--- src/rtl/pipe_stage_buf.sv ---
// Elastic pipeline stage: main + skid entry behind a valid/ready handshake, flushable.
// Define PIPE_STAGE_PERF_EN to add the saturating back-pressure counter stall_cnt_o.
module pipe_stage_buf #(
    parameter int DATA_W   = 32,
    parameter int NUM_DATA = 2,
    parameter int RD_W     = 5,
    parameter int CTRL_W   = 4
`ifdef PIPE_STAGE_PERF_EN
    ,
    parameter int CNT_W    = 16
`endif
) (
    input  logic                       clk_i,
    input  logic                       rst_i,
    input  logic                       in_valid_i,
    output logic                       in_ready_o,
    input  logic [NUM_DATA*DATA_W-1:0] in_data_i,
    input  logic [RD_W-1:0]            in_rd_i,
    input  logic [CTRL_W-1:0]          in_ctrl_i,
    input  logic                       flush_i,
    output logic                       out_valid_o,
    input  logic                       out_ready_i,
    output logic [NUM_DATA*DATA_W-1:0] out_data_o,
    output logic [RD_W-1:0]            out_rd_o,
    output logic [CTRL_W-1:0]          out_ctrl_o
`ifdef PIPE_STAGE_PERF_EN
    ,
    output logic [CNT_W-1:0]           stall_cnt_o
`endif
);

    typedef enum logic [1:0] {
        EMPTY = 2'b00,
        ONE   = 2'b01,
        FULL  = 2'b10
    } state_e;

    typedef struct packed {
        logic [NUM_DATA-1:0][DATA_W-1:0] data;
        logic [RD_W-1:0]                 rd;
        logic [CTRL_W-1:0]               ctrl;
    } entry_t;

    state_e state;
    entry_t inEntry, mainQ, skidQ;
    logic   push, pop;

    assign inEntry = {in_data_i, in_rd_i, in_ctrl_i};

    // Handshake flags come straight from the occupancy register: no in->out comb path.
    assign in_ready_o  = (state != FULL);
    assign out_valid_o = (state != EMPTY);
    assign push        = in_valid_i & in_ready_o;
    assign pop         = out_valid_o & out_ready_i;

    assign out_data_o = mainQ.data;
    assign out_rd_o   = mainQ.rd;
    assign out_ctrl_o = out_valid_o ? mainQ.ctrl : '0;

    always_ff @(posedge clk_i) begin
        if (rst_i) begin
            state <= EMPTY;
            mainQ <= '0;
            skidQ <= '0;
        end else if (flush_i) begin
            state <= EMPTY;
        end else begin
            case (state)
                EMPTY: if (push) begin
                    mainQ <= inEntry;
                    state <= ONE;
                end
                ONE: begin
                    if (push && pop) begin
                        mainQ <= inEntry;
                    end else if (push) begin
                        skidQ <= inEntry;
                        state <= FULL;
                    end else if (pop) begin
                        state <= EMPTY;
                    end
                end
                FULL: if (pop) begin
                    mainQ <= skidQ;
                    state <= ONE;
                end
                default: state <= EMPTY;
            endcase
        end
    end

`ifdef PIPE_STAGE_PERF_EN
    // Counts cycles the head is held by downstream; survives flush on purpose.
    always_ff @(posedge clk_i) begin
        if (rst_i) begin
            stall_cnt_o <= '0;
        end else if (out_valid_o && !out_ready_i && (stall_cnt_o != {CNT_W{1'b1}})) begin
            stall_cnt_o <= stall_cnt_o + 1'b1;
        end
    end
`endif

endmodule

--- config.mk ---
export PLATFORM = asap7
export DESIGN_NAME = pipe_stage_buf
export DESIGN_NICKNAME = d
export VERILOG_FILES = /design/src/rtl/pipe_stage_buf.sv
export SDC_FILE = /design/constraint.sdc
export NUM_CORES = 1
export LEC_CHECK = 0
export BUFFER_PORTS_ARGS = -buffer_cell BUFx2_ASAP7_75t_R
export CAP_MARGIN = 0
export CORE_MARGIN = 2
export CORE_UTILIZATION = 39
export CORNER = TC
export DETAILED_ROUTE_END_ITERATION = 6
export HOLD_SLACK_MARGIN = 12.0
export SLEW_MARGIN = 5
export SYNTH_ARGS = -nofsm -noshare
export SYNTH_HDL_FRONTEND = slang
export SYNTH_SLANG_ARGS = --single-unit
--- constraint.sdc ---
# times in ps, capacitances in fF
create_clock -name clk_i -period 663 [get_ports clk_i]
set_clock_uncertainty 20 [all_clocks]
set_input_delay 33.15 -clock clk_i [delete_from_list [all_inputs] [get_ports clk_i]]
set_output_delay 33.15 -clock clk_i [all_outputs]
set_load 3 [all_outputs]
* After elaboration in Yosys (flattened, before gate mapping) *
Index checks and enable logic that the tools add are counted.
Widths: inputs -> output; s select.

storage, ports and cells
  logic and storage cells = 40
  register bits = 148
  bits of input ports = 78
  output and inout bits = 75

operators by class
  equal/unequal tests = 8
  bitwise operators = 4
  reductions and logical operators = 8
  muxes and demuxes = 11

operator list
  cell                number
  $mux 73             3
  $pmux 73 s3         1
  $mux 2              5
  $ne 2x2->1 const B  5
  $reduce_and 4->1    2
  $pmux 2 s3          1
  $reduce_and 5->1    1
  $mux 4              1
  $ne 3x3->1 const B  1
  $reduce_bool 3->1   1
  $and 1x1->1         2
  $eq 2x1->1 const B  1
  $eq 2x2->1 const B  1
  $logic_not 2->1     1
  $not 1->1           2
  $reduce_bool 2->1   1
  $reduce_or 2->1     1
  $logic_and 1x1->1   1

* Longest topological paths before layout *
Gate-level depths: netlist (run 1).

  depth in word-level cells = 6
  depth in mapped cells = 7
  mapped depth without buffers = 4

* Worst setup path before layout (run 1) *
OpenSTA, ideal clock, no wires.

  path kind = register -> register
  start point = register state[1]
  end point = register skidQ[32] (netlist name)
  buffers on the path = 2
  period minus slack after synthesis = 267.4 ps
  setup slack = 395.6 ps
  library setup time = 20.1 ps
  arrival = 227.3 ps
  stages on the path, launching flop included = 7
  cells stage by stage = DFFHQNx1 NAND2x2 OR4x1 BUFx12f BUFx12f NAND2x1 OA211x2

between the ends
  longest elaborated chain between the ends = 5
  elaborated cells on any way between the ends = 8

ends and longest elaborated chain
  item                                             line    text
  start, declared                                  44      state_e state;
  start signal, assigned                           62      state <= EMPTY;
  start signal, assigned                           66      state <= EMPTY;
  start signal, assigned                           71      state <= ONE;
  $ne 2x2->1 or $reduce_bool 2->1 (tied branches)  51, 52
  $and 1x1->1 (on tied branches)                   53, 54
  $logic_and 1x1->1                                74      if (push && pop) begin
  $not 1->1 (no line)                              -
  $reduce_and 4->1 (no line) *                     -
  end signal, assigned                             77      skidQ <= inEntry;
  end, declared                                    45      entry_t inEntry, mainQ, skidQ;

Mark *: on every way between the ends. The rest lies on a longest branch, timed or not.
A chain may end at the register's enable or synchronous reset.

* Final worst setup path (run 1) *
  start point = register state[0]
  end point = register skidQ[23] (netlist name)

The elaborated chain is that of the path after synthesis.

==> results of run 1 <==
## logic make-up after synthesis
kind of cell	Yosys count
buffers and inverters	309
AND/OR/NAND/NOR	87
AO/OA/AOI/OAI	370
flip-flops	148
## flip-flops by register name (all words and copies together) (netlist names)
name / cells
mainQ: 4
out_data_o: 64
out_rd_o: 5
skidQ: 73
state: 2
## per-layer routing
| layer | GRT usage [%] | up-vias | share of wire (%) |
|---|---|---|---|
| M2 | 15.6 | 4969 | 38 |
| M6 | 0 | 0 | 0 |
| M7 | 0 | - | 0 |
| M1 | - | 3658 | - |
| M4 | 2.68 | 107 | 9.2 |
| M5 | 2.01 | 4 | 4.0 |
| M3 | 14.5 | 458 | 49 |
## Yosys cell counts
master and n:
AO21x1 77, AND2x2 2, OAI21x1 2, DFFHQNx1 148, BUFx6f 13, BUFx4f 4
OA211x2 219, BUFx3 3, INVx1 152, OR4x1 1, NAND2x2 1, OA22x2 1
AO21x2 70, AO22x1 1, AND4x1 1, NOR2x1 6, BUFx2 129, AND3x1 1
NAND2x1 75, BUFx12f 8
## path summary, 6_finish.rpt
| check | from | to | slack [ps] | cells after the start |
|---|---|---|---|---|
| setup / recovery | state[0]$_SDFFE_PP0P_ | skidQ[23]$_SDFFE_PP0P_ | 194 | 6 |
| hold / removal | in_rd_i[1] | skidQ[5]$_SDFFE_PP0P_ | 15 | 5 |
| setup reg to reg | state[0]$_SDFFE_PP0P_ | skidQ[23]$_SDFFE_PP0P_ | 194 | 6 |
| hold reg to reg | skidQ[68]$_SDFFE_PP0P_ | out_data_o[59]$_SDFFE_PP0P_ | 74 | 3 |
## report_power, final
part / internal [uW] / switching, uW
Clock: 173 / 106
Sequential: 278 / 4.14
Combinational: 56.5 / 46.2
Total: 508 / 156
## what timing repair did
action	in CTS	in global routing
endpoints found under the hold margin	148	69
resized for setup	0	0
hold buffers	217	69
## layout make-up
| cell class | instances | area [um^2] | area share, % |
|---|---|---|---|
| timing repair buffer | 448 | 33.0 | 23.6 |
| clock inverter | 4 | 0.292 | 0.209 |
| clock buffer | 26 | 5.45 | 3.90 |
| sequential | 148 | 43.2 | 30.9 |
| tap | 124 | 3.62 | 2.59 |
| multi-input combinational | 457 | 47.6 | 34.1 |
| inverter | 152 | 6.69 | 4.79 |
## critical path, cell delays in order, from the launching register on
cell,delay [ps]
DFFHQNx2,98
BUFx3,82
OR4x1,64
BUFx3,57
NAND2x1,35
OA211x2,33
BUFx2,19
## metrics by stage
step	util, %	instance area (um^2)	instances	hold slack, ps	setup slack, ps
after floorplan	-	112	914	24.4	396
after global placement	40.2	113	1043	50.3	233
after detailed placement	40.2	113	1043	50.6	230
after CTS	47.8	135	1290	-38.0	208
after global routing	49.6	140	1359	12.0	176
final	49.6	140	1359	15.0	194
==> reports/results.ini, run 1 <==
[outcome]
status=finished, final reports clean

[logic_synthesis]
yosys_register_bits=148
synth_xor_area_share_pct=0
synth_comb_area_leader=compound AO/OA/AOI/OAI gates
synth_area_leaders=DFFHQNx1 (39%), OA211x2 (23%), BUFx2 (8.4%), AO21x2 (6.4%), AO21x1 (6.0%)
synth_area_leader_cell=DFFHQNx1
synthAdderAreaFrac_pct=0
synth_top_area_share_pct=38.7
yosys_warnings=1
synth_compound_area_share_pct=35.8
synthSimpleGateAreaFrac_pct=6.90
yosysSeqAreaShare_pct=38.7
synth.distinct_cells=20
synth_area_um2=112
syn_nets=992
syn_inst=914
synth.avg_cell_area_um2=0.122

[worst_setup_path]
critPathKind=reg -> reg
critPathMaxFanout=58
worstPathRequired_ps=714
cp_data_arrival_time_ps=520
start_kind=register
cp-end-kind=register

[clocking]
cts_root_buf=BUFx4
cts_setup_buffers=0
tritoncts=done
clockBufferDepth=2
clk_latency_ps=85
htree_levels=4
clk_pin_slew_ps=15
numCtsBuffers=17
cts.sinks=148

[power]
max-vdd-ir-drop_uv=1530
p_leak_uw=0.140
power.density_nw_per_um2=4750
p_total_uw=664

[drt]
ant_nets=0
routedWlPerCell_um=2.00
wl_um=2720
dr.first_iter.drc_count=248
wl_m4_um=249
wl_m3_um=1340
vias_per_cell=6.77
wl_m2_um=1020
num_vias=9196
dr.pass1.iters=4
drc=0

[grt]
gr-total-overflow=0
grt_pass1_vias=8081
grt_start_max_net_pins=116
grt_pass1_wl_um=4090
track_usage_pct=7.16

[final_layout]
antenna_cells=0
final_cell_mix=BUFx2 (439), OA211x2 (219), INVx1 (150)
syn_to_final_growth_pct=25.3
layout_commonest_cell=BUFx2
final_nets=1302
drive_above_1_share_pct=62.7
fill_cells=1528

[sta]
slew_violations=0
period_needed_ps=469
hold_viol_final=0
max_freq_mhz=2130
fin_tns_setup_ps=0
post-route-period-util_pct=70.7
setup_viol=0
tightest_slew_ps=265
max_slew_margin_pct=17.1
rsz0062_at_grt=false

[placement]
portBuffers=152
globalplace.congestion=0.512
dp_hpwl_um=1490

[die]
core_um2=282
num_io_pins=153
initial_core_util_pct=39.6
num_rows=62
fp.dieH_um=20.9
die_x_um=20.9
die_area_um2=437

[job]
maxCapViolations=0

[hold_path]
hp-class=in -> reg

Power figures use the tool's default switching activity.
==> inputs of run 2 (changes only) <==
- clock period: 663 -> 420 ps (I/O delays scaled with it)
==> run 2 against run 1 <==
Net effect:
- largest power group is now the clock network
- routed wire length increased by 3.3%
- clock power increased by 71%
- flip-flop and latch count unchanged
==> reports/results.ini, run 2 (synthesis gave the netlist of run 1 again) <==
[outcome]
status=finished, final reports clean

[sta]
period_needed_ps=389
tightest_slew_ps=288  ; +23.2 ps
post-route-period-util_pct=92.7
rsz0062_at_grt=false
fin_tns_setup_ps=0  ; unchanged
hold_viol_final=0  ; unchanged
max_freq_mhz=2570
setup_viol=0  ; unchanged
slew_violations=0  ; unchanged
fin_hold_ws_ps=16.4  ; +1.46 ps
max_slew_margin_pct=9.90  ; -7.2 points

[hold_path]
hp-class=in -> reg

[grt]
grt.busiest_layer=M2
grt_pass1_vias=8148  ; +0.83%
grt_start_max_net_pins=139  ; +20%
grt_use_m4_pct=2.62  ; -0.062 points
grt_util_m3_pct=14.8  ; +0.32 points
grt_pass1_wl_um=4220  ; +3.2%
track_usage_pct=7.38  ; +0.22 points
m2_usage_pct=16.5  ; +0.86 points
gr-total-overflow=0  ; unchanged

[final_layout]
layout_commonest_cell=BUFx2
final_nets=1330  ; +2.2%
fill_cells=1485  ; -2.8%
syn_to_final_growth_pct=28.1
multi_input_area_um2=47.6  ; unchanged
antenna_cells=0  ; unchanged
ff_latch_area_um2=43.2  ; unchanged
final_cell_mix=BUFx2 (462), OA211x2 (219), INVx1 (150)
drive_above_1_share_pct=63.5  ; +0.83 points
largest_reg_flops=73  ; unchanged
top_register=skidQ

[drt]
drc=0  ; unchanged
dr.first_iter.drc_count=258  ; +4.0%
dr.pass1.iters=4  ; unchanged
routedWlPerCell_um=2.03  ; +1.3%
vias_per_cell=6.73  ; -0.50%
ant_nets=0  ; unchanged
num_vias=9339  ; +1.6%
wl_um=2810  ; +3.3%

[worst_setup_path]
ff2ff_setup_slack_ps=62  ; -132 ps
critPathMaxStageDelay_ps=86  ; -13 ps
critPathMaxFanout=45  ; -22%
start_kind=register
cp_data_arrival_time_ps=349  ; -171 ps
path_cells=BUFx3, AND2x2, NOR2x1, BUFx2
slowest_stage=DFFHQNx2
critPathTopFamily=buffers and inverters
worstPathRequired_ps=379  ; -335 ps
critPathKind=reg -> out
crit_buf_inv=2  ; -1
cp-end-kind=primary output

[clocking]
tritoncts=done
numCtsBuffers=17  ; unchanged
htree_levels=4  ; unchanged
cts_setup_buffers=0  ; unchanged
clockBufferDepth=2  ; unchanged
clk_latency_ps=85  ; about the same
cts.sinks=148  ; unchanged
clk_pin_slew_ps=18  ; +2 ps
cts_resized=0  ; unchanged
cts_root_buf=BUFx4

[power]
p_leak_uw=0.144  ; +2.5%
max-vdd-ir-drop_uv=2640  ; +73%
power.density_nw_per_um2=7610  ; +60%

[die]
die_area_um2=437  ; unchanged
num_rows=62  ; unchanged
die_x_um=20.9  ; unchanged
initial_core_util_pct=39.6  ; unchanged
num_io_pins=153  ; unchanged
fp.dieH_um=20.9  ; unchanged
core_um2=282  ; unchanged

[placement]
globalplace.congestion=0.518  ; +1.3%
dp_hpwl_um=1570  ; +5.3%
portBuffers=152  ; unchanged

[job]
maxCapViolations=0  ; unchanged

-- run 2: path summary, 6_finish.rpt --
path,end,cells past startpoint,startpoint
max,out_ctrl_o[3],4,state[0]$_SDFFE_PP0P_
min,skidQ[6]$_SDFFE_PP0P_,6,in_rd_i[2]
max reg2reg,skidQ[54]$_SDFFE_PP0P_,6,state[1]$_SDFFE_PP0P_
min reg2reg,out_data_o[61]$_SDFFE_PP0P_,3,skidQ[70]$_SDFFE_PP0P_
-- run 2: tightest hold or removal path: cells and delay by family --
family,cells,cell delay [ps]
buf+inv,5,85
compound gates,1,30
-- run 2: layer usage --
metal,vias to the layer above,routed length (um)
M1,3714,-
M2,5022,1080
M3,502,1370
M4,101,264
M5,0,105
M6,0,0
M7,-,0
-- run 2: area by class of cell --
type | instances | area share [%]
multi-input combinational | 457 | 33.3
inverter | 152 | 4.68
tap | 124 | 2.53
clock inverter | 5 | 0.622
clock buffer | 25 | 4.06
timing repair buffer | 476 | 24.6
sequential | 148 | 30.2
-- run 2: what timing repair did --
| action | CTS | global route |
|---|---|---|
| endpoints found under the hold margin | 148 | 86 |
| endpoints found under the setup margin | 0 | 0 |
| hold buffers | 217 | 92 |
-- run 2: through the flow --
stage / power, uW / cell area [um^2] / cells / utilization (%) / worst slack, ps
floorplan: 567 / 112 / 914 / - / 153
global placement: 586 / 114 / 1048 / 40.3 / 105
detailed placement: 586 / 114 / 1048 / 40.3 / 104
CTS: 1080 / 136 / 1295 / 48.3 / 27.1
global route: 1110 / 143 / 1387 / 50.7 / 14.1
finish: 1090 / 143 / 1387 / 50.7 / 30.5
-- run 2: report_power, final --
part / leakage [uW] / internal [uW] / total [uW] / switching (uW)
clock network: 0.00945 / 300 / 477 / 177
registers: 0.0328 / 438 / 444 / 6.07
logic: 0.102 / 92.3 / 167 / 75.1
==> inputs of run 3 (changes only) <==
- REMOVE_ABC_BUFFERS: default -> 1
==> run 3 against run 2 <==
Net effect:
- design area up 0.13%
- highest routed layer unchanged
- worst setup slack got worse by 15 ps
- sequential power barely moved
- power grew 0.71%
- core utilization rose by 0.067 points
- first-iteration DRC count decreased by 43%
==> reports/results.ini, run 3 (synthesis gave the netlist of run 1 again) <==
[clocking]
tritoncts=done
numCtsBuffers=17  ; unchanged
clk_pin_slew_ps=15  ; -2 ps
cts_root_buf=BUFx4
clk_latency_ps=86  ; about the same
cts_setup_buffers=0  ; unchanged
htree_levels=4  ; unchanged
clockBufferDepth=2  ; unchanged
cts.sinks=148  ; unchanged

[sta]
hold_viol_final=0  ; unchanged
max_slew_margin_pct=18.8  ; +8.9 points
rsz0062_at_grt=false
fin_hold_ws_ps=15.7  ; -0.744 ps
period_needed_ps=404  ; +14.7 ps
tightest_slew_ps=260  ; -28.6 ps
slew_violations=0  ; unchanged
post-route-period-util_pct=96.2  ; +3.5 points
setup_viol=0  ; unchanged
fin_tns_setup_ps=0  ; unchanged
max_freq_mhz=2470  ; -3.6%

[final_layout]
final_area_um2=143  ; +0.13%
fill_cells=1477  ; -0.54%
syn_to_final_growth_pct=28.3
ff_latch_area_um2=43.2  ; unchanged
multi_input_area_um2=47.6  ; unchanged
top_register=skidQ
antenna_cells=0  ; unchanged
largest_reg_flops=73  ; unchanged
final_cell_mix=BUFx2 (462), OA211x2 (219), INVx1 (150)
drive_above_1_share_pct=63.6  ; +0.12 points
layout_commonest_cell=BUFx2
final_nets=1332  ; +0.15%

[worst_setup_path]
reg2regPathDepth=5  ; -1
critPathMaxFanout=84  ; +87%
cp_data_arrival_time_ps=463  ; +114 ps
start_kind=register
critPathKind=reg -> reg
cp-end-kind=register
worstPathRequired_ps=479  ; +100 ps
rr_startpoint=state[0]$_SDFFE_PP0P_
ff2ff_setup_slack_ps=16  ; -46 ps
r2r_end=skidQ[39]$_SDFFE_PP0P_

[power]
max-vdd-ir-drop_uv=3020  ; +14%
p_leak_uw=0.145  ; +0.57%
power.density_nw_per_um2=7660  ; +0.58%
power_frac_comb_pct=15.4  ; about the same
switching_power_uw=258  ; about the same
swShare_pct=23.5  ; -0.18 points
p_total_uw=1100  ; +0.71%
seqPwrFrac_pct=40.5  ; -0.3 points
power.share.clock_pct=44.1  ; +0.3 points
power.internal_uw=838  ; +0.95%

[grt]
grt_pass1_wl_um=4160  ; -1.4%
gr-total-overflow=0  ; unchanged
track_usage_pct=7.31  ; -0.073 points
grt_pass1_vias=8213  ; +0.80%
grt_start_max_net_pins=85  ; -39%

[die]
die_area_um2=437  ; unchanged
die_x_um=20.9  ; unchanged
core_um2=282  ; unchanged
num_rows=62  ; unchanged
fp.dieH_um=20.9  ; unchanged
num_io_pins=153  ; unchanged
initial_core_util_pct=39.6  ; unchanged

[placement]
portBuffers=152  ; unchanged
dpl_cell_area_um2=114  ; +0.36%
globalplace.congestion=0.529  ; +2.0%
dp_hpwl_um=1560  ; -0.54%

[hold_path]
hp-class=in -> reg
min_path_cells=7  ; +1
min_from=in_valid_i
min_delay_worst_endpoint=state[0]$_SDFFE_PP0P_

[drt]
vias_per_cell=6.61  ; -1.8%
num_vias=9196  ; -1.5%
dr.first_iter.drc_count=148  ; -43%
routedWlPerCell_um=1.99  ; -1.8%
dr.pass1.iters=4  ; unchanged
ant_nets=0  ; unchanged
drc=0  ; unchanged
wl_um=2770  ; -1.5%

[job]
maxCapViolations=0  ; unchanged

[outcome]
status=finished, final reports clean

run 3: cell count changes in the layout (fill, tap and decap cells not counted):
cell,change
INVx3,+2
INVx5,+1
BUFx24,+1
CKINVDCx5p33,-2
BUFx10,-4
BUFx4f,+3
BUFx6f,+6
BUFx3,-3
run 3: worst max path at each step:
stage | cells past startpoint | slack [ps] | from | endpoint
floorplan | 2 | -440 | state[0]$_SDFFE_PP0P_ | skidQ[0]$_SDFFE_PP0P_
global placement | 5 | 86 | state[0]$_SDFFE_PP0P_ | skidQ[38]$_SDFFE_PP0P_
detailed placement | 5 | 82 | state[0]$_SDFFE_PP0P_ | skidQ[14]$_SDFFE_PP0P_
CTS | 4 | 40 | state[1]$_SDFFE_PP0P_ | in_ready_o
global route | 6 | 14 | state[0]$_SDFFE_PP0P_ | skidQ[39]$_SDFFE_PP0P_
finish | 5 | 16 | state[0]$_SDFFE_PP0P_ | skidQ[39]$_SDFFE_PP0P_
run 3: final cells by class:
cell class              count  area share, %
multi-input cells         457           33.3
flip-flops and latches    148           30.2
repair buffers            478           24.8
inverters                 152           4.68
clock buffers              26           4.18
well taps                 124           2.53
clock inverters             6          0.346
run 3: critical path, cell delays in order, from the launching register on:
cell	delay, ps
DFFHQNx2	71
BUFx3	44
OR4x1	52
BUFx6f	33
OA211x2	78
BUFx2	22
run 3: what timing repair did:
item | CTS | global route
resized for setup | 0 | 0
endpoints found under the hold margin | 148 | 80
hold buffers | 217 | 92
run 3: routing by layer:
metal	track usage, %	wire [um]
M7	0	0
M6	0	0
M5	2.05	107
M4	2.91	256
M3	15.0	1350
M2	15.6	1050
run 3: per-stage QoR:
stage	util (%)	cells	setup WS [ps]
finish	50.8	1391	15.8
detailed placement	40.5	1050	81.8
global placement	40.5	1050	86.1
floorplan	-	757	-440
global route	50.8	1391	13.6
CTS	48.4	1299	39.9
run 3: power by group through the flow:
stage                     Sequential (uW)  Clock [uW]  Combinational, uW
after CTS                             444         490                155
after detailed placement              458           0                129
after global placement                458           0                129
after global routing                  444         501                177
final                                 444         483                169
after floorplan                       460           0               85.7
